`src/rtl/execute_sequencer_if.sv`:
```
// X-stage instruction/handshake bundle between the pipeline and the execute sequencer.
// The master side drives the instruction and multdiv status; the slave is the sequencer.
interface execute_sequencer_if #(
    parameter int CNT_W = 7
);
    logic [31:0]      ins;
    logic             insValid;
    logic             flush;
    logic             multDivDone;
    logic             multDivException;
    logic [1:0]       insType;
    logic [4:0]       aluOpCode;
    logic [4:0]       shiftAmt;
    logic             aluBSelector;
    logic             startMult;
    logic             startDiv;
    logic             stall;
    logic             resultValid;
    logic             mdException;
    logic             timeout;
    logic [CNT_W-1:0] busyCount;

    modport master (
        output ins, insValid, flush, multDivDone, multDivException,
        input  insType, aluOpCode, shiftAmt, aluBSelector, startMult, startDiv,
               stall, resultValid, mdException, timeout, busyCount
    );

    modport slave (
        input  ins, insValid, flush, multDivDone, multDivException,
        output insType, aluOpCode, shiftAmt, aluBSelector, startMult, startDiv,
               stall, resultValid, mdException, timeout, busyCount
    );
endinterface

```
`src/rtl/execute_sequencer.sv`:
```
// Execute-stage decode plus IDLE/BUSY/DONE sequencing of multi-cycle mul/div,
// with stall generation and an optional timeout that forces completion.
module execute_sequencer #(
    parameter int TIMEOUT_CYCLES = 64,
    parameter bit DIV_ENABLE     = 1'b1,
    parameter int CNT_W          = (TIMEOUT_CYCLES == 0) ? 1 : $clog2(TIMEOUT_CYCLES + 1)
) (
    input logic                 clock,
    input logic                 reset,
    execute_sequencer_if.slave  bus
);

    typedef enum logic [1:0] {IDLE, BUSY, DONE} state_e;

    localparam logic [1:0] TYPE_R   = 2'b00;
    localparam logic [1:0] TYPE_I   = 2'b01;
    localparam logic [1:0] TYPE_JI  = 2'b10;
    localparam logic [1:0] TYPE_JII = 2'b11;
    localparam logic [4:0] FN_MUL   = 5'b00110;
    localparam logic [4:0] FN_DIV   = 5'b00111;
    localparam logic [CNT_W-1:0] CNT_MAX = '1;
    localparam logic [CNT_W-1:0] TO_LAST =
        CNT_W'((TIMEOUT_CYCLES > 0) ? TIMEOUT_CYCLES - 1 : 0);

    state_e           state_q, state_d;
    logic [CNT_W-1:0] busy_count_q, busy_count_d;
    logic             md_exc_q, md_exc_d;
    logic             timeout_q, timeout_d;

    logic [4:0] opcode, func;
    logic [1:0] ins_type;
    logic [4:0] alu_op;
    logic       b_sel;
    logic       is_md;
    logic       start_mult, start_div, stall, result_valid;

    logic unused_ins;
    assign unused_ins = ^{bus.ins[26:12], bus.ins[1:0]};

    assign opcode = bus.ins[31:27];
    assign func   = bus.ins[6:2];

    always_comb begin
        ins_type = TYPE_I;
        alu_op   = 5'b00000;
        b_sel    = 1'b0;
        case (opcode)
            5'b00000:                               begin ins_type = TYPE_R; alu_op = func; end
            5'b00101, 5'b00111, 5'b01000:           b_sel    = 1'b1;
            5'b00010, 5'b00110:                     alu_op   = 5'b00001;
            5'b00001, 5'b00011, 5'b10101, 5'b10110: ins_type = TYPE_JI;
            5'b00100:                               ins_type = TYPE_JII;
            default: ;
        endcase
    end

    assign is_md = bus.insValid && (opcode == 5'b00000) &&
                   ((func == FN_MUL) || (DIV_ENABLE && (func == FN_DIV)));

    always_comb begin
        state_d      = state_q;
        busy_count_d = busy_count_q;
        md_exc_d     = md_exc_q;
        timeout_d    = timeout_q;
        start_mult   = 1'b0;
        start_div    = 1'b0;
        stall        = 1'b0;
        result_valid = 1'b0;
        case (state_q)
            IDLE: begin
                if (is_md && !bus.flush) begin
                    start_mult   = (func == FN_MUL);
                    start_div    = (func == FN_DIV);
                    stall        = 1'b1;
                    state_d      = BUSY;
                    busy_count_d = '0;
                end
            end
            BUSY: begin
                stall = 1'b1;
                // Priority: flush aborts, then a real result beats the timeout.
                if (bus.flush) begin
                    state_d = IDLE;
                end else if (bus.multDivDone) begin
                    state_d   = DONE;
                    md_exc_d  = bus.multDivException;
                    timeout_d = 1'b0;
                end else if ((TIMEOUT_CYCLES != 0) && (busy_count_q == TO_LAST)) begin
                    state_d   = DONE;
                    md_exc_d  = 1'b1;
                    timeout_d = 1'b1;
                end else if (busy_count_q != CNT_MAX) begin
                    busy_count_d = busy_count_q + 1'b1;
                end
            end
            DONE: begin
                result_valid = 1'b1;
                state_d      = IDLE;
            end
            default: state_d = IDLE;
        endcase
    end

    always_ff @(posedge clock or posedge reset) begin
        if (reset) begin
            state_q      <= IDLE;
            busy_count_q <= '0;
            md_exc_q     <= 1'b0;
            timeout_q    <= 1'b0;
        end else begin
            state_q      <= state_d;
            busy_count_q <= busy_count_d;
            md_exc_q     <= md_exc_d;
            timeout_q    <= timeout_d;
        end
    end

    // Handshake outputs are killed combinationally so reset takes effect mid-cycle.
    assign bus.insType      = ins_type;
    assign bus.aluOpCode    = alu_op;
    assign bus.shiftAmt     = bus.ins[11:7];
    assign bus.aluBSelector = b_sel;
    assign bus.startMult    = start_mult & ~reset;
    assign bus.startDiv     = start_div & ~reset;
    assign bus.stall        = stall & ~reset;
    assign bus.resultValid  = result_valid & ~reset;
    assign bus.mdException  = (state_q == DONE) & md_exc_q & ~reset;
    assign bus.timeout      = (state_q == DONE) & timeout_q & ~reset;
    assign bus.busyCount    = busy_count_q;

endmodule

```
`src/flat_wrapper.sv`:
```
// flat-port wrapper written by rule: the top's interface ports become plain ports
module execute_sequencer_flat 
#(
    parameter int TIMEOUT_CYCLES = 64,
    parameter bit DIV_ENABLE     = 1'b1,
    parameter int CNT_W          = (TIMEOUT_CYCLES == 0) ? 1 : $clog2(TIMEOUT_CYCLES + 1)
)
  (clock, reset, bus_ins, bus_insValid, bus_flush, bus_multDivDone, bus_multDivException, bus_insType, bus_aluOpCode, bus_shiftAmt, bus_aluBSelector, bus_startMult, bus_startDiv, bus_stall, bus_resultValid, bus_mdException, bus_timeout, bus_busyCount);
  execute_sequencer_if #(.CNT_W(CNT_W)) bus_i ();
  input logic clock;
  input logic reset;
  input wire logic [$bits(bus_i.ins)-1:0] bus_ins;
  input wire logic [$bits(bus_i.insValid)-1:0] bus_insValid;
  input wire logic [$bits(bus_i.flush)-1:0] bus_flush;
  input wire logic [$bits(bus_i.multDivDone)-1:0] bus_multDivDone;
  input wire logic [$bits(bus_i.multDivException)-1:0] bus_multDivException;
  output wire logic [$bits(bus_i.insType)-1:0] bus_insType;
  output wire logic [$bits(bus_i.aluOpCode)-1:0] bus_aluOpCode;
  output wire logic [$bits(bus_i.shiftAmt)-1:0] bus_shiftAmt;
  output wire logic [$bits(bus_i.aluBSelector)-1:0] bus_aluBSelector;
  output wire logic [$bits(bus_i.startMult)-1:0] bus_startMult;
  output wire logic [$bits(bus_i.startDiv)-1:0] bus_startDiv;
  output wire logic [$bits(bus_i.stall)-1:0] bus_stall;
  output wire logic [$bits(bus_i.resultValid)-1:0] bus_resultValid;
  output wire logic [$bits(bus_i.mdException)-1:0] bus_mdException;
  output wire logic [$bits(bus_i.timeout)-1:0] bus_timeout;
  output wire logic [$bits(bus_i.busyCount)-1:0] bus_busyCount;
  assign bus_i.ins = bus_ins;
  assign bus_i.insValid = bus_insValid;
  assign bus_i.flush = bus_flush;
  assign bus_i.multDivDone = bus_multDivDone;
  assign bus_i.multDivException = bus_multDivException;
  assign bus_insType = bus_i.insType;
  assign bus_aluOpCode = bus_i.aluOpCode;
  assign bus_shiftAmt = bus_i.shiftAmt;
  assign bus_aluBSelector = bus_i.aluBSelector;
  assign bus_startMult = bus_i.startMult;
  assign bus_startDiv = bus_i.startDiv;
  assign bus_stall = bus_i.stall;
  assign bus_resultValid = bus_i.resultValid;
  assign bus_mdException = bus_i.mdException;
  assign bus_timeout = bus_i.timeout;
  assign bus_busyCount = bus_i.busyCount;
  execute_sequencer #(.TIMEOUT_CYCLES(TIMEOUT_CYCLES), .DIV_ENABLE(DIV_ENABLE), .CNT_W(CNT_W)) u_core (.clock(clock), .reset(reset), .bus(bus_i));
endmodule
```
`config.mk`:
```
export PLATFORM = ihp-sg13g2
export DESIGN_NAME = execute_sequencer_flat
export DESIGN_NICKNAME = d
export VERILOG_FILES = /design/src/rtl/execute_sequencer_if.sv /design/src/rtl/execute_sequencer.sv /design/src/flat_wrapper.sv
export SDC_FILE = /design/constraint.sdc
export NUM_CORES = 1
export LEC_CHECK = 0
export BUFFER_PORTS_ARGS = -buffer_cell sg13g2_buf_1
export CORE_AREA = 20 20 83 86
export DETAILED_ROUTE_END_ITERATION = 8
export DIE_AREA = 0 0 103 106
export PLACE_DENSITY = 0.73
export RECOVER_POWER = 50
export SETUP_SLACK_MARGIN = 0.2
export SLEW_MARGIN = 40
export SYNTH_ARGS = -nofsm -noshare
export SYNTH_HDL_FRONTEND = slang
export SYNTH_SLANG_ARGS = --single-unit
```
`constraint.sdc`:
```
create_clock -name clock -period 1.2 [get_ports clock]
set_input_delay 0.06 -clock clock [delete_from_list [all_inputs] [get_ports clock]]
set_output_delay 0.06 -clock clock [all_outputs]
set_load 0.005 [all_outputs]
```
# Word-level counts from Yosys, hierarchy flattened
# Index checks and enable logic that the tools add are counted.
dict set report word_totals {
  in_bits 38
  out_inout_bits 26
  regBits 11
  elab_cells 76
}
dict set report classes {
  mux 24
  eq_ne 22
  bitwise_logic 10
  n_addsub 1
  reduce_logical 15
}
# operator n
set ops {}
lappend ops {{two-way mux 7 bit} 5}
lappend ops {{equality test 5 x 3 -> 1 bit, second input constant} 6}
lappend ops {{case mux 7 bit (2 select lines)} 1}
lappend ops {{equality test 5 x 2 -> 1 bit, second input constant} 2}
lappend ops {{equality test 5 bit, second input constant} 2}
lappend ops {{two-way mux 1 bit} 10}
lappend ops {{case mux 5 bit (2 select lines)} 1}
lappend ops {{AND 1 bit} 8}
lappend ops {{two-way mux 2 bit} 4}
lappend ops {{adder 7 x 1 -> 7 bit, second input constant} 1}
lappend ops {{equality test 7 x 6 -> 1 bit, second input constant} 1}
lappend ops {{!= test 7 bit, second input constant} 1}
lappend ops {{!= test 2 bit, second input constant} 3}
lappend ops {{case mux 2 bit (3 select lines)} 1}
lappend ops {{AND reduction 6 bit} 1}
lappend ops {{equality test 5 x 1 -> 1 bit, second input constant} 1}
lappend ops {{equality test 5 x 4 -> 1 bit, second input constant} 1}
lappend ops {{logical NOT 5 bit} 1}
lappend ops {{!= test 2 x 1 -> 1 bit, second input constant} 2}
lappend ops {{!= test 4 x 3 -> 1 bit, second input constant} 1}
lappend ops {{case mux 2 bit (2 select lines)} 1}
lappend ops {{nonzero test 2 bit} 2}
lappend ops {{OR reduction 4 bit} 1}
lappend ops {{logical AND 1 bit} 3}
lappend ops {{other kinds (11)} 12}

# Longest topological paths before layout
# Gate-level depths: netlist (run 1).
dict set report logic_depth {
  depth_word 7
  depth_mapped 5
  depth_no_buf 4
}

# Least setup slack after synthesis (run 1)
# OpenSTA, ideal clock, no wires.
dict set report synth_path {
  kind {reg2reg}
  start {register u_core.busy_count_q[1] (netlist: u_core.bus.busyCount[1])}
  end {register u_core.busy_count_q[1] (netlist: u_core.bus.busyCount[1])}
  setup_time_ns 0.121
  n_path_buf 0
  path_slack_ns 0.246
  required_ns 1.079
  stages_incl_launch_ff 5
  synth_period_minus_slack_ns 0.954
  arrival_time_ns 0.832
  path_cell_list {dfrbpq_1 > nand4_1 > or2_1 > a221oi_1 > nand3b_1}
}
dict set report synth_via {
  elab_chain_cells 6
  word_cells_on_any_way 11
  classes_between {add/sub (1); eq/ne (4); mux (5); reduce/logical (1)}
}
# element line_no
set synth_rtl {}
lappend synth_rtl {{from (decl)} execute_sequencer.sv:26} ;# logic [CNT_W-1:0] busy_count_q, busy_count_d;
lappend synth_rtl {{from (signal assigned)} execute_sequencer.sv:112} ;# busy_count_q <= busy_count_d;
lappend synth_rtl {{adder 7 x 1 -> 7 bit} execute_sequencer.sv:93} ;# busy_count_d = busy_count_q + 1'b1;
lappend synth_rtl {{two-way mux 7 bit} execute_sequencer.sv:92} ;# end else if (busy_count_q != CNT_MAX) begin
lappend synth_rtl {{two-way mux 7 bit} execute_sequencer.sv:88} ;# end else if ((TIMEOUT_CYCLES != 0) && (busy_count_q == TO_LAST)) begin
lappend synth_rtl {{two-way mux 7 bit} execute_sequencer.sv:84} ;# end else if (bus.multDivDone) begin
lappend synth_rtl {{two-way mux 7 bit} execute_sequencer.sv:82} ;# if (bus.flush) begin
lappend synth_rtl {{case mux 7 bit (2 select lines)} execute_sequencer.sv:69} ;# case (state_q)
# Several ways; a longest one is shown, not always the timed one. The select of a mux whose other input is x is not followed.
# A chain may end at the register's enable or synchronous reset.

# Final worst setup path (run 1)
dict set report layout_path {
  start {register u_core.state_q[0]}
  end {register u_core.busy_count_q[0] (netlist: u_core.bus.busyCount[0])}
}
dict set report layout_via {
  elab_chain_cells 3
  word_cells_on_any_way 10
  classes_between {eq/ne (6); mux (1); reduce/logical (3)}
}
# element line_no
set layout_rtl {}
lappend layout_rtl {{from (decl)} execute_sequencer.sv:25} ;# state_e state_q, state_d;
lappend layout_rtl {{from (signal assigned)} execute_sequencer.sv:111} ;# state_q <= state_d;
lappend layout_rtl {{equality test 2 x 1 -> 1 bit or logical NOT 2 bit (tied branches)} execute_sequencer.sv:69}
lappend layout_rtl {{!= test 2 bit (no line) (tied with other cells)} n/a}
lappend layout_rtl {{AND reduction 6 bit (no line)} n/a}
# Several ways; a longest one is shown, not always the timed one.

==> metrics.txt, run 1 <==
# TYPE chip_impl_metric gauge
chip_impl_info{name="result_of_the_run",value="complete, no violations"} 1
chip_impl_metric{name="finalSetupViolCount",unit=""} 0
chip_impl_metric{name="flow.area_growth_from_synthesis",unit="%"} 35.8
chip_impl_metric{name="max_freq",unit="MHz"} 885
chip_impl_metric{name="cts-hold-fix-buffers",unit=""} 0
chip_impl_metric{name="grt_first_pass_wirelength",unit="um"} 6010
chip_impl_info{name="mostFrequentLayoutCell",value="sg13g2_buf_1"} 1
chip_impl_info{name="path_class",value="reg2reg"} 1
chip_impl_info{name="synth.largest_area_cell",value="sg13g2_dfrbpq_1"} 1
chip_impl_metric{name="netlist_area",unit="um2"} 1470
chip_impl_metric{name="via_count",unit=""} 936
chip_impl_metric{name="max_slew.worst_pin.slew",unit="ns"} 0.230
chip_impl_metric{name="slew_violations",unit=""} 0
chip_impl_metric{name="placeableCoreArea",unit="um2"} 3770
chip_impl_metric{name="drt.antenna.violating_nets",unit=""} 0
chip_impl_metric{name="final-instance-count-excl-fill",unit=""} 163
chip_impl_metric{name="post_synth.cell_area_avg",unit="um2"} 13.9
chip_impl_metric{name="power.ir.vdd_worst",unit="uV"} 6030
chip_impl_metric{name="cp.required",unit="ns"} 1.26
chip_impl_metric{name="holdWs",unit="ns"} 0.0864
chip_impl_metric{name="drv_fanout",unit=""} 0
chip_impl_metric{name="clock_edge_transition_at_the_registers_on_the_reported_setup_and_hold_paths",unit="ns"} 0.07
chip_impl_metric{name="chipHeight",unit="um"} 106
chip_impl_metric{name="layout_min_cycle_time",unit="ns"} 1.13
chip_impl_metric{name="synth_sequential_area_ratio",unit="%"} 36.6
chip_impl_metric{name="p_leak",unit="nW"} 119
chip_impl_metric{name="level_count_of_the_clock_h_tree",unit=""} 1
chip_impl_metric{name="postSynthNetCount",unit=""} 144
chip_impl_metric{name="clkLatencyLatePin",unit="ns"} 0.16
chip_impl_metric{name="detail_route.wl_per_cell",unit="um"} 24.9
chip_impl_metric{name="clock_skew",unit="ns"} 0.00262
chip_impl_metric{name="horiz_die_dim",unit="um"} 103
chip_impl_metric{name="distinct_cell_type_count_of_the_synthesized_netlist",unit=""} 27
chip_impl_metric{name="grt_remaining_overflow",unit=""} 0
chip_impl_metric{name="normalized_max_slew_margin",unit="%"} 90.8
chip_impl_metric{name="worst-r2r-setup-slack",unit="ns"} 0.07
chip_impl_metric{name="post-synth-top-area-fraction",unit="%"} 36.6
chip_impl_metric{name="grt_util_all_layers",unit="%"} 5.01
chip_impl_info{name="clockRootBuffer",value="sg13g2_buf_2"} 1
chip_impl_info{name="mostFrequentLayoutCells",value="50 x sg13g2_buf_1, 10 x sg13g2_inv_1, 10 x sg13g2_and2_1, 9 x sg13g2_buf_2, 9 x sg13g2_dfrbpq_1"} 1
chip_impl_metric{name="globalplace.congestion",unit=""} 0.609
chip_impl_metric{name="route.layer.metal2.wl",unit="um"} 2210
chip_impl_metric{name="well_tap_count",unit=""} 0
chip_impl_info{name="min_path_type",value="in2reg"} 1
chip_impl_metric{name="first_global_vias",unit=""} 927
chip_impl_info{name="start_kind",value="flop"} 1
chip_impl_metric{name="ys_warn_count",unit=""} 1
chip_impl_metric{name="post-dp-hpwl",unit="um"} 3140
chip_impl_metric{name="clock_tree_buf_depth",unit=""} 2
chip_impl_metric{name="ioPinCount",unit=""} 64
chip_impl_metric{name="cts-buffers-inserted",unit=""} 3
chip_impl_metric{name="critical_path_peak_fanout",unit=""} 3
chip_impl_metric{name="final_min_period_over_clock_period",unit="%"} 94.1
chip_impl_metric{name="clkSinkCount",unit=""} 11
chip_impl_metric{name="placedCellCount",unit=""} 145
chip_impl_info{name="top_cells_by_area_in_the_synthesized_netlist",value="sg13g2_dfrbpq_1 37%, sg13g2_and2_1 6.8%, sg13g2_a21oi_1 4.9%, sg13g2_nor4_1 3.7%, sg13g2_mux2_1 3.7%"} 1
chip_impl_metric{name="layout-drive-gt1-share",unit="%"} 17.2
chip_impl_metric{name="powerDensity",unit="nW/um2"} 357
chip_impl_metric{name="maxCapViolations",unit=""} 0
chip_impl_metric{name="n_antenna_cell",unit=""} 0
chip_impl_metric{name="route.detailed.drc",unit=""} 0
chip_impl_metric{name="setup_tns",unit="ns"} 0
chip_impl_metric{name="floorplan.initialDensity",unit="%"} 39.0
chip_impl_metric{name="detail_route.iter0.violations",unit=""} 64
chip_impl_info{name="tritoncts_clock_tree",value="built"} 1
chip_impl_metric{name="grt_start_max_net_pins",unit=""} 9
chip_impl_metric{name="die_area",unit="um2"} 10900
chip_impl_metric{name="synth_cells",unit=""} 106
chip_impl_metric{name="num-nets-final",unit=""} 202
chip_impl_metric{name="placement_rows",unit=""} 16
chip_impl_metric{name="timing.critical_path.arrival",unit="ns"} 1.18
chip_impl_metric{name="yosys_register_bits",unit=""} 11
chip_impl_metric{name="drt_first_pass_iters",unit=""} 4
chip_impl_metric{name="portBuffers",unit=""} 36
chip_impl_info{name="grt_setup_unrepaired",value="true"} 1
chip_impl_info{name="cp-end-kind",value="flop"} 1
chip_impl_metric{name="antenna_found_initial",unit=""} 0
chip_impl_metric{name="detail_route.wirelength",unit="um"} 4050
chip_impl_metric{name="hold_viol_final",unit=""} 0
chip_impl_metric{name="wl_metal4",unit="um"} 96
chip_impl_metric{name="metal3_wirelength",unit="um"} 1750
chip_impl_metric{name="post_drt_via_cell_ratio",unit=""} 5.74
kinds of logic (layout without fill, tap and decap cells):
| group | count (synthesis) | count (layout) | synth area share, % |
|---|---|---|---|
| AOI/OAI and AO/OA | 20 | 20 | 14.0 |
| buffers and inverters | 15 | 72 | 6.78 |
| muxes | 3 | 3 | 3.70 |
| and+or+nand+nor | 56 | 56 | 37.9 |
| xor gates and xnor gates | 1 | 1 | 0.987 |
| DFF | 11 | 11 | 36.6 |
per-stage QoR:
stage / area (um2) / setup WS, ns / total power, mW / util (%)
floorplan: 1470 / 0.246 / 0.549 / -
global placement: 1750 / 0.146 / 0.582 / 46.3
detailed placement: 1750 / 0.127 / 0.586 / 46.3
CTS: 1890 / 0.137 / 0.714 / 50.0
global route: 2000 / 0.00842 / 0.742 / 52.9
finish: 2000 / 0.0703 / 0.714 / 52.9
final cells by class:
class                   instances  area (um2)
clock buffers                   3        27.2
repair buffers                 59         479
inverters                       9        49.0
clock inverters                 1        5.44
fillers                       226        1780
flip-flops and latches         11         543
multi-input cells              80         894
worst paths after layout:
kind,startpoint,end,cells after the start
hold reg to reg,u_core.timeout_q,u_core.timeout_q,2
setup reg to reg,u_core.state_q[0],u_core.bus.busyCount[0],7
max in group asynchronous,reset,u_core.bus.busyCount[1],3
setup / recovery,u_core.state_q[0],u_core.bus.busyCount[0],7
hold / removal,bus_multDivException,u_core.md_exc_q,3
min in group asynchronous,reset,u_core.bus.busyCount[4],2
flip-flops by register name (all words and copies together) (netlist names):
signal and flops:
u_core.bus.busyCount 7, u_core.md_exc_q 1, u_core.timeout_q 1, u_core.state_q 2
routing by layer:
layer	global-route usage, %	part of all wire (%)
Metal2	13.5	55
Metal3	7.44	43
Metal4	0.0460	2.4
Metal5	0	0
what timing repair did:
item | CTS | global route
setup endpoints to repair | 11 | 11
gates resized for setup | 12 | 13
pin swaps | 4 | 7
setup buffers | 8 | 6
critical path, cell delays in order (launching register included):
cell and delay (ns):
sg13g2_dfrbpq_2 0.21, sg13g2_nor4_2 0.13, sg13g2_and4_2 0.21, sg13g2_buf_8 0.08, sg13g2_buf_1 0.09, sg13g2_buf_8 0.08
sg13g2_a22oi_1 0.08, sg13g2_mux2_1 0.13
synthesized netlist by cell type, drive strengths merged:
cell / number
or2: 4
nor4: 6
and4: 1
nand4: 3
and3: 2
buf: 6
nand3b: 4
a22oi: 4
a221oi: 2
nand2: 5
nand2b: 5
a21oi: 8
nor3: 6
xor2: 1
dfrbpq: 11
and2: 11
o21ai: 4
inv: 9
mux2: 3
nor2: 3
nand3: 2
nor2b: 4
a21o: 2
power breakdown:
part           internal (mW)  switching [mW]
registers              0.492         0.00475
clock network         0.0526          0.0791
logic                 0.0381          0.0471
total                  0.583           0.131
Note: power is estimated with default switching activity, not from simulation.
==> run 2, diff against run 1 <==
--- a/config.mk
+++ b/config.mk
@@ -9,7 +9,7 @@
 export CORE_AREA = 20 20 83 86
 export DETAILED_ROUTE_END_ITERATION = 8
 export DIE_AREA = 0 0 103 106
-export PLACE_DENSITY = 0.73
+export PLACE_DENSITY = 0.76
 export RECOVER_POWER = 50
 export SETUP_SLACK_MARGIN = 0.2
 export SLEW_MARGIN = 40
==> run 2 against run 1 <==
Sequential cell count unchanged. Largest cell class unchanged. Critical path type is now reg2out. Highest routed layer unchanged. Clock-buffer cell count unchanged. Final cell count decreased by 2.5%.
==> metrics.txt, run 2 (synthesis gave the netlist of run 1 again) <==
# TYPE chip_impl_metric gauge
chip_impl_metric{name="slew_violations",unit=""} 0
chip_impl_metric{name="timing.critical_path.arrival",unit="ns"} 1.01
chip_impl_metric{name="drv_fanout",unit=""} 0
chip_impl_metric{name="max_slew.worst_pin.slew",unit="ns"} 0.215
chip_impl_info{name="clockRootBuffer",value="sg13g2_buf_2"} 1
chip_impl_info{name="worstSetupStartpoint",value="u_core.state_q[0]"} 1
chip_impl_metric{name="normalized_max_slew_margin",unit="%"} 91.4
chip_impl_metric{name="n_antenna_cell",unit=""} 0
chip_impl_metric{name="clock_skew",unit="ns"} 0.00152
chip_impl_metric{name="min_delay_path_depth",unit=""} 3
chip_impl_metric{name="clock_tree_buf_depth",unit=""} 2
chip_impl_metric{name="p_leak",unit="nW"} 122
chip_impl_metric{name="max_freq",unit="MHz"} 934
chip_impl_metric{name="seq_power_share",unit="%"} 70.1
chip_impl_metric{name="clkLatencyLatePin",unit="ns"} 0.16
chip_impl_info{name="cp_slowest_cell",value="sg13g2_dfrbpq_2"} 1
chip_impl_metric{name="drt.antenna.violating_nets",unit=""} 0
chip_impl_info{name="r2r_end",value="u_core.md_exc_q"} 1
chip_impl_info{name="min_path_type",value="in2reg"} 1
chip_impl_metric{name="die_area",unit="um2"} 10900
chip_impl_info{name="grt_setup_unrepaired",value="true"} 1
chip_impl_metric{name="critical_path_peak_fanout",unit=""} 3
chip_impl_metric{name="layout-drive-gt1-share",unit="%"} 13.8
chip_impl_metric{name="antenna_found_initial",unit=""} 0
chip_impl_metric{name="powerDensity",unit="nW/um2"} 365
chip_impl_metric{name="first_global_vias",unit=""} 967
chip_impl_metric{name="clkSinkCount",unit=""} 11
chip_impl_metric{name="grt_first_pass_wirelength",unit="um"} 6160
chip_impl_metric{name="well_tap_count",unit=""} 0
chip_impl_info{name="result_of_the_run",value="complete, no violations"} 1
chip_impl_info{name="crit_end",value="bus_startMult"} 1
chip_impl_metric{name="detail_route.iter0.violations",unit=""} 130
chip_impl_metric{name="cp.required",unit="ns"} 1.14
chip_impl_metric{name="holdWs",unit="ns"} 0.100
chip_impl_metric{name="detail_route.wl_per_cell",unit="um"} 24.1
chip_impl_metric{name="post-dp-hpwl",unit="um"} 2990
chip_impl_metric{name="portBuffers",unit=""} 36
chip_impl_metric{name="placeableCoreArea",unit="um2"} 3770
chip_impl_metric{name="hold_viol_final",unit=""} 0
chip_impl_metric{name="cell_internal_pwr",unit="uW"} 581
chip_impl_metric{name="setup_tns",unit="ns"} 0
chip_impl_metric{name="placement_rows",unit=""} 16
chip_impl_metric{name="final_util",unit="%"} 51.5
chip_impl_metric{name="finalSetupViolCount",unit=""} 0
chip_impl_metric{name="final-instance-count-excl-fill",unit=""} 159
chip_impl_metric{name="layout_min_cycle_time",unit="ns"} 1.07
chip_impl_info{name="start_kind",value="flop"} 1
chip_impl_metric{name="globalplace.congestion",unit=""} 0.624
chip_impl_metric{name="placedCellCount",unit=""} 144
chip_impl_info{name="reg2reg_from",value="u_core.bus.busyCount[2]"} 1
chip_impl_metric{name="cts-buffers-inserted",unit=""} 3
chip_impl_metric{name="grt_start_max_net_pins",unit=""} 9
chip_impl_metric{name="grt_remaining_overflow",unit=""} 0
chip_impl_metric{name="horiz_die_dim",unit="um"} 103
chip_impl_info{name="tritoncts_clock_tree",value="built"} 1
chip_impl_metric{name="route.detailed.drc",unit=""} 0
chip_impl_metric{name="power.ir.vdd_worst",unit="uV"} 2210
chip_impl_metric{name="worst-r2r-setup-slack",unit="ns"} 0.18
chip_impl_metric{name="drt_first_pass_iters",unit=""} 4
chip_impl_info{name="cp-end-kind",value="output pin"} 1
chip_impl_metric{name="chipHeight",unit="um"} 106
chip_impl_metric{name="floorplan.initialDensity",unit="%"} 39.0
chip_impl_metric{name="via_count",unit=""} 931
chip_impl_metric{name="num-nets-final",unit=""} 198
chip_impl_info{name="timing.critical_path.cells",value="nor4_2 > and4_2 > buf_1 > nand2_2 > nor3_2 > buf_2"} 1
chip_impl_metric{name="maxCapViolations",unit=""} 0
chip_impl_metric{name="rr_worst_depth",unit=""} 5
chip_impl_metric{name="clock_edge_transition_at_the_registers_on_the_reported_setup_and_hold_paths",unit="ns"} 0.06
chip_impl_info{name="mostFrequentLayoutCells",value="50 x sg13g2_buf_1, 10 x sg13g2_inv_1, 10 x sg13g2_and2_1, 9 x sg13g2_dfrbpq_1, 8 x sg13g2_a21oi_1"} 1
chip_impl_metric{name="flow.area_growth_from_synthesis",unit="%"} 32.1
chip_impl_info{name="timing.hold.worst.start",value="bus_multDivException"} 1
chip_impl_metric{name="detail_route.wirelength",unit="um"} 3830
chip_impl_info{name="mostFrequentLayoutCell",value="sg13g2_buf_1"} 1
chip_impl_metric{name="netSwitchingFraction",unit="%"} 18.1
chip_impl_metric{name="pwr-share-clk",unit="%"} 18.0
chip_impl_metric{name="post_drt_via_cell_ratio",unit=""} 5.86
chip_impl_metric{name="level_count_of_the_clock_h_tree",unit=""} 1
chip_impl_metric{name="grt_util_all_layers",unit="%"} 4.98
chip_impl_metric{name="slowest_delay",unit="ns"} 0.20
chip_impl_metric{name="post-route-cell-area",unit="um2"} 1940
chip_impl_metric{name="largest_register_ffs",unit=""} 7
chip_impl_info{name="path_class",value="reg2out"} 1
chip_impl_metric{name="detailed_place.area",unit="um2"} 1740
chip_impl_metric{name="switching_power",unit="uW"} 128
chip_impl_metric{name="final_min_period_over_clock_period",unit="%"} 89.2
chip_impl_metric{name="combinationalPowerShare",unit="%"} 11.8
chip_impl_metric{name="ioPinCount",unit=""} 64
-- run 2: layout make-up --
cell class / count / area [um2]
Inverter: 9 / 49.0
Sequential cell: 11 / 543
Multi-Input combinational cell: 80 / 891
Timing Repair Buffer: 55 / 428
Clock inverter: 1 / 5.44
Clock buffer: 3 / 27.2
Fill cell: 226 / 1830
-- run 2: worst min-delay path by stage --
| stage | end | slack, ns |
|---|---|---|
| floorplan | u_core.timeout_q | 0.13 |
| global placement | bus_shiftAmt[0] | 0.12 |
| detailed placement | bus_shiftAmt[0] | 0.12 |
| CTS | u_core.md_exc_q | 0.1 |
| global route | u_core.md_exc_q | 0.11 |
| finish | u_core.md_exc_q | 0.10 |
-- run 2: critical path, delay by kind of cell (launching register included) --
kind          cells  cell delay [ns]
buf+inv           2             0.18
flops             1             0.20
simple gates      4             0.47
-- run 2: layer usage --
layer	global-route usage, %	wire length [um]	up-vias
Metal5	0	0	-
Metal4	0.322	153	0
Metal3	7.08	1690	29
Metal2	13.6	1980	414
Metal1	-	-	488
-- run 2: stage by stage --
| stage | power, mW | setup slack [ns] |
|---|---|---|
| final | 0.709 | 0.130 |
| after global routing | 0.734 | 0.0564 |
| after CTS | 0.713 | 0.139 |
| after detailed placement | 0.587 | 0.161 |
| after global placement | 0.582 | 0.153 |
| after floorplan | 0.549 | 0.246 |
-- run 2: timing repair --
action,4_1_cts,5_1_grt
pin swaps,5,6
hold buffers,0,0
resized for setup,11,5
endpoints found under the setup margin,9,13
setup buffers,8,3
-- run 2: power groups by stage --
| stage | Combinational [mW] | Sequential [mW] | Clock [mW] |
|---|---|---|---|
| 2_1_floorplan | 0.0418 | 0.507 | 0 |
| 3_3_place_gp | 0.0761 | 0.506 | 0 |
| 3_5_place_dp | 0.0804 | 0.506 | 0 |
| 4_1_cts | 0.0826 | 0.497 | 0.133 |
| 5_1_grt | 0.0939 | 0.497 | 0.143 |
| 6_report | 0.0839 | 0.498 | 0.128 |
==> run 3, diff against run 2 <==
--- a/config.mk
+++ b/config.mk
@@ -6,11 +6,13 @@
 export NUM_CORES = 1
 export LEC_CHECK = 0
 export BUFFER_PORTS_ARGS = -buffer_cell sg13g2_buf_1
+export CAP_MARGIN = 15
 export CORE_AREA = 20 20 83 86
 export DETAILED_ROUTE_END_ITERATION = 8
 export DIE_AREA = 0 0 103 106
 export PLACE_DENSITY = 0.76
 export RECOVER_POWER = 50
+export REMOVE_ABC_BUFFERS = 1
 export SETUP_SLACK_MARGIN = 0.2
 export SLEW_MARGIN = 40
 export SYNTH_ARGS = -nofsm -noshare
==> run 3 against run 2 <==
Routed wire length increased by 0.60%. Global-route usage is essentially flat. Sequential power about the same. Non-clock buffer count is 2 higher. Sequential cell count did not move. Register-to-register slack lost 0.03 ns. Die area is the same.
==> metrics.txt, run 3 (synthesis gave the netlist of run 1 again) <==
# TYPE chip_impl_metric gauge
chip_impl_info{name="result_of_the_run",value="complete, no violations"} 1
chip_impl_info{name="min_path_type",value="in2reg"} 1
chip_impl_metric{name="holdWs",unit="ns"} 0.0935
chip_impl_metric{name="netSwitchingFraction",unit="%"} 18.2
chip_impl_metric{name="timing.critical_path.arrival",unit="ns"} 1.02
chip_impl_metric{name="powerDensity",unit="nW/um2"} 361
chip_impl_metric{name="flow.area_growth_from_synthesis",unit="%"} 33.8
chip_impl_metric{name="switching_power",unit="uW"} 129
chip_impl_metric{name="grt_util_all_layers",unit="%"} 4.97
chip_impl_metric{name="cp.required",unit="ns"} 1.14
chip_impl_metric{name="chipHeight",unit="um"} 106
chip_impl_metric{name="placeableCoreArea",unit="um2"} 3770
chip_impl_metric{name="maxCapViolations",unit=""} 0
chip_impl_metric{name="setup_tns",unit="ns"} 0
chip_impl_info{name="grt_setup_unrepaired",value="true"} 1
chip_impl_metric{name="cell_internal_pwr",unit="uW"} 582
chip_impl_metric{name="largest_register_ffs",unit=""} 7
chip_impl_metric{name="grt_first_pass_wirelength",unit="um"} 6000
chip_impl_metric{name="globalplace.congestion",unit=""} 0.622
chip_impl_info{name="cp-end-kind",value="output pin"} 1
chip_impl_metric{name="grt_remaining_overflow",unit=""} 0
chip_impl_metric{name="first_global_vias",unit=""} 941
chip_impl_metric{name="clkLatencyLatePin",unit="ns"} 0.16
chip_impl_info{name="path_class",value="reg2out"} 1
chip_impl_metric{name="post-dp-hpwl",unit="um"} 3060
chip_impl_metric{name="horiz_die_dim",unit="um"} 103
chip_impl_info{name="mostFrequentLayoutCells",value="46 x sg13g2_buf_1, 12 x sg13g2_buf_2, 10 x sg13g2_inv_1, 10 x sg13g2_and2_1, 9 x sg13g2_dfrbpq_1"} 1
chip_impl_metric{name="num-nets-final",unit=""} 200
chip_impl_metric{name="drt.antenna.violating_nets",unit=""} 0
chip_impl_metric{name="drt_first_pass_iters",unit=""} 4
chip_impl_metric{name="portBuffers",unit=""} 36
chip_impl_info{name="start_kind",value="flop"} 1
chip_impl_metric{name="combinationalPowerShare",unit="%"} 12.0
chip_impl_metric{name="hold_viol_final",unit=""} 0
chip_impl_metric{name="grt_start_max_net_pins",unit=""} 9
chip_impl_metric{name="max_slew.worst_pin.slew",unit="ns"} 0.238
chip_impl_metric{name="power.ir.vdd_worst",unit="uV"} 3510
chip_impl_metric{name="p_leak",unit="nW"} 121
chip_impl_metric{name="floorplan.initialDensity",unit="%"} 39.0
chip_impl_metric{name="finalSetupViolCount",unit=""} 0
chip_impl_metric{name="pwr-share-clk",unit="%"} 18.3
chip_impl_metric{name="final_min_period_over_clock_period",unit="%"} 89.7
chip_impl_metric{name="layout_min_cycle_time",unit="ns"} 1.08
chip_impl_metric{name="critical_path_peak_fanout",unit=""} 2
chip_impl_metric{name="post_drt_via_cell_ratio",unit=""} 5.69
chip_impl_metric{name="metal3_wirelength",unit="um"} 1700
chip_impl_metric{name="well_tap_count",unit=""} 0
chip_impl_metric{name="normalized_max_slew_margin",unit="%"} 90.5
chip_impl_info{name="clockRootBuffer",value="sg13g2_buf_2"} 1
chip_impl_metric{name="via_count",unit=""} 916
chip_impl_metric{name="worst-r2r-setup-slack",unit="ns"} 0.15
chip_impl_metric{name="detail_route.iter0.violations",unit=""} 70
chip_impl_metric{name="placement_rows",unit=""} 16
chip_impl_metric{name="route.layer.metal2.wl",unit="um"} 2080
chip_impl_metric{name="die_area",unit="um2"} 10900
chip_impl_metric{name="slew_violations",unit=""} 0
chip_impl_metric{name="clkSinkCount",unit=""} 11
chip_impl_metric{name="clock_skew",unit="ns"} 0.00136
chip_impl_metric{name="layout-drive-gt1-share",unit="%"} 18.0
chip_impl_info{name="tritoncts_clock_tree",value="built"} 1
chip_impl_metric{name="antenna_found_initial",unit=""} 0
chip_impl_metric{name="level_count_of_the_clock_h_tree",unit=""} 1
chip_impl_metric{name="ioPinCount",unit=""} 64
chip_impl_metric{name="cts-buffers-inserted",unit=""} 3
chip_impl_metric{name="seq_power_share",unit="%"} 69.7
chip_impl_metric{name="route.detailed.drc",unit=""} 0
chip_impl_metric{name="detail_route.wl_per_cell",unit="um"} 23.9
chip_impl_metric{name="drv_fanout",unit=""} 0
chip_impl_metric{name="detail_route.wirelength",unit="um"} 3850
chip_impl_metric{name="wl_metal4",unit="um"} 69
chip_impl_metric{name="n_antenna_cell",unit=""} 0
chip_impl_metric{name="clock_tree_buf_depth",unit=""} 2
chip_impl_metric{name="max_freq",unit="MHz"} 929
chip_impl_metric{name="clock_edge_transition_at_the_registers_on_the_reported_setup_and_hold_paths",unit="ns"} 0.07
chip_impl_info{name="mostFrequentLayoutCell",value="sg13g2_buf_1"} 1
-- run 3: worst paths after layout --
| check | start | to | cells past startpoint |
|---|---|---|---|
| max in group asynchronous | reset | u_core.bus.busyCount[3] | 3 |
| worst max-delay path | u_core.state_q[0] | bus_startDiv | 5 |
| min in group asynchronous | reset | u_core.bus.busyCount[6] | 2 |
| worst max register to register | u_core.state_q[0] | u_core.bus.busyCount[2] | 6 |
| worst min-delay path | bus_multDivException | u_core.md_exc_q | 3 |
| worst min register to register | u_core.timeout_q | u_core.timeout_q | 2 |
-- run 3: worst max-delay path, stage by stage, from the launching register on --
cell             delay [ns]
sg13g2_dfrbpq_2        0.21
sg13g2_nor4_2          0.14
sg13g2_and4_2          0.20
sg13g2_and2_2          0.11
sg13g2_and3_1          0.12
sg13g2_buf_2           0.08
-- run 3: power by group through the flow --
stage	combinational (mW)	sequential, mW	clock [mW]
3_3_place_gp	0.0756	0.506	0
3_5_place_dp	0.0791	0.506	0
4_1_cts	0.0817	0.497	0.136
6_report	0.0854	0.496	0.130
2_1_floorplan	0.0346	0.507	0
5_1_grt	0.0952	0.495	0.152
-- run 3: per-stage QoR --
step	util, %	instance area [um2]	std cells	total power, mW	worst slack [ns]
2_1_floorplan	-	1420	100	0.542	0.246
3_3_place_gp	46.1	1740	144	0.581	0.151
3_5_place_dp	46.1	1740	144	0.585	0.0916
4_1_cts	49.7	1880	155	0.715	0.120
5_1_grt	52.2	1970	161	0.742	0.0478
6_report	52.2	1970	161	0.712	0.124
-- run 3: layer usage --
metal,GRT usage [%],share of wire (%),vias up
Metal4,0,1.8,0
Metal2,13.3,54,407
Metal5,0,0,-
Metal3,7.47,44,15
Metal1,-,-,494
-- run 3: cell type report --
cell class,count,area [um2]
Multi-Input combinational cell,80,891
Clock buffer,3,27.2
Timing Repair Buffer,57,454
Clock inverter,1,5.44
Sequential cell,11,543
Inverter,9,49.0
Fill cell,229,1810
-- run 3: repair_timing --
item                                   4_1_cts  5_1_grt
setup endpoints to repair                   12       15
setup buffers                                7        6
endpoints found under the hold margin        0        0
resized for setup                           12       13
hold buffers                                 0        0
pin swaps                                    6       10
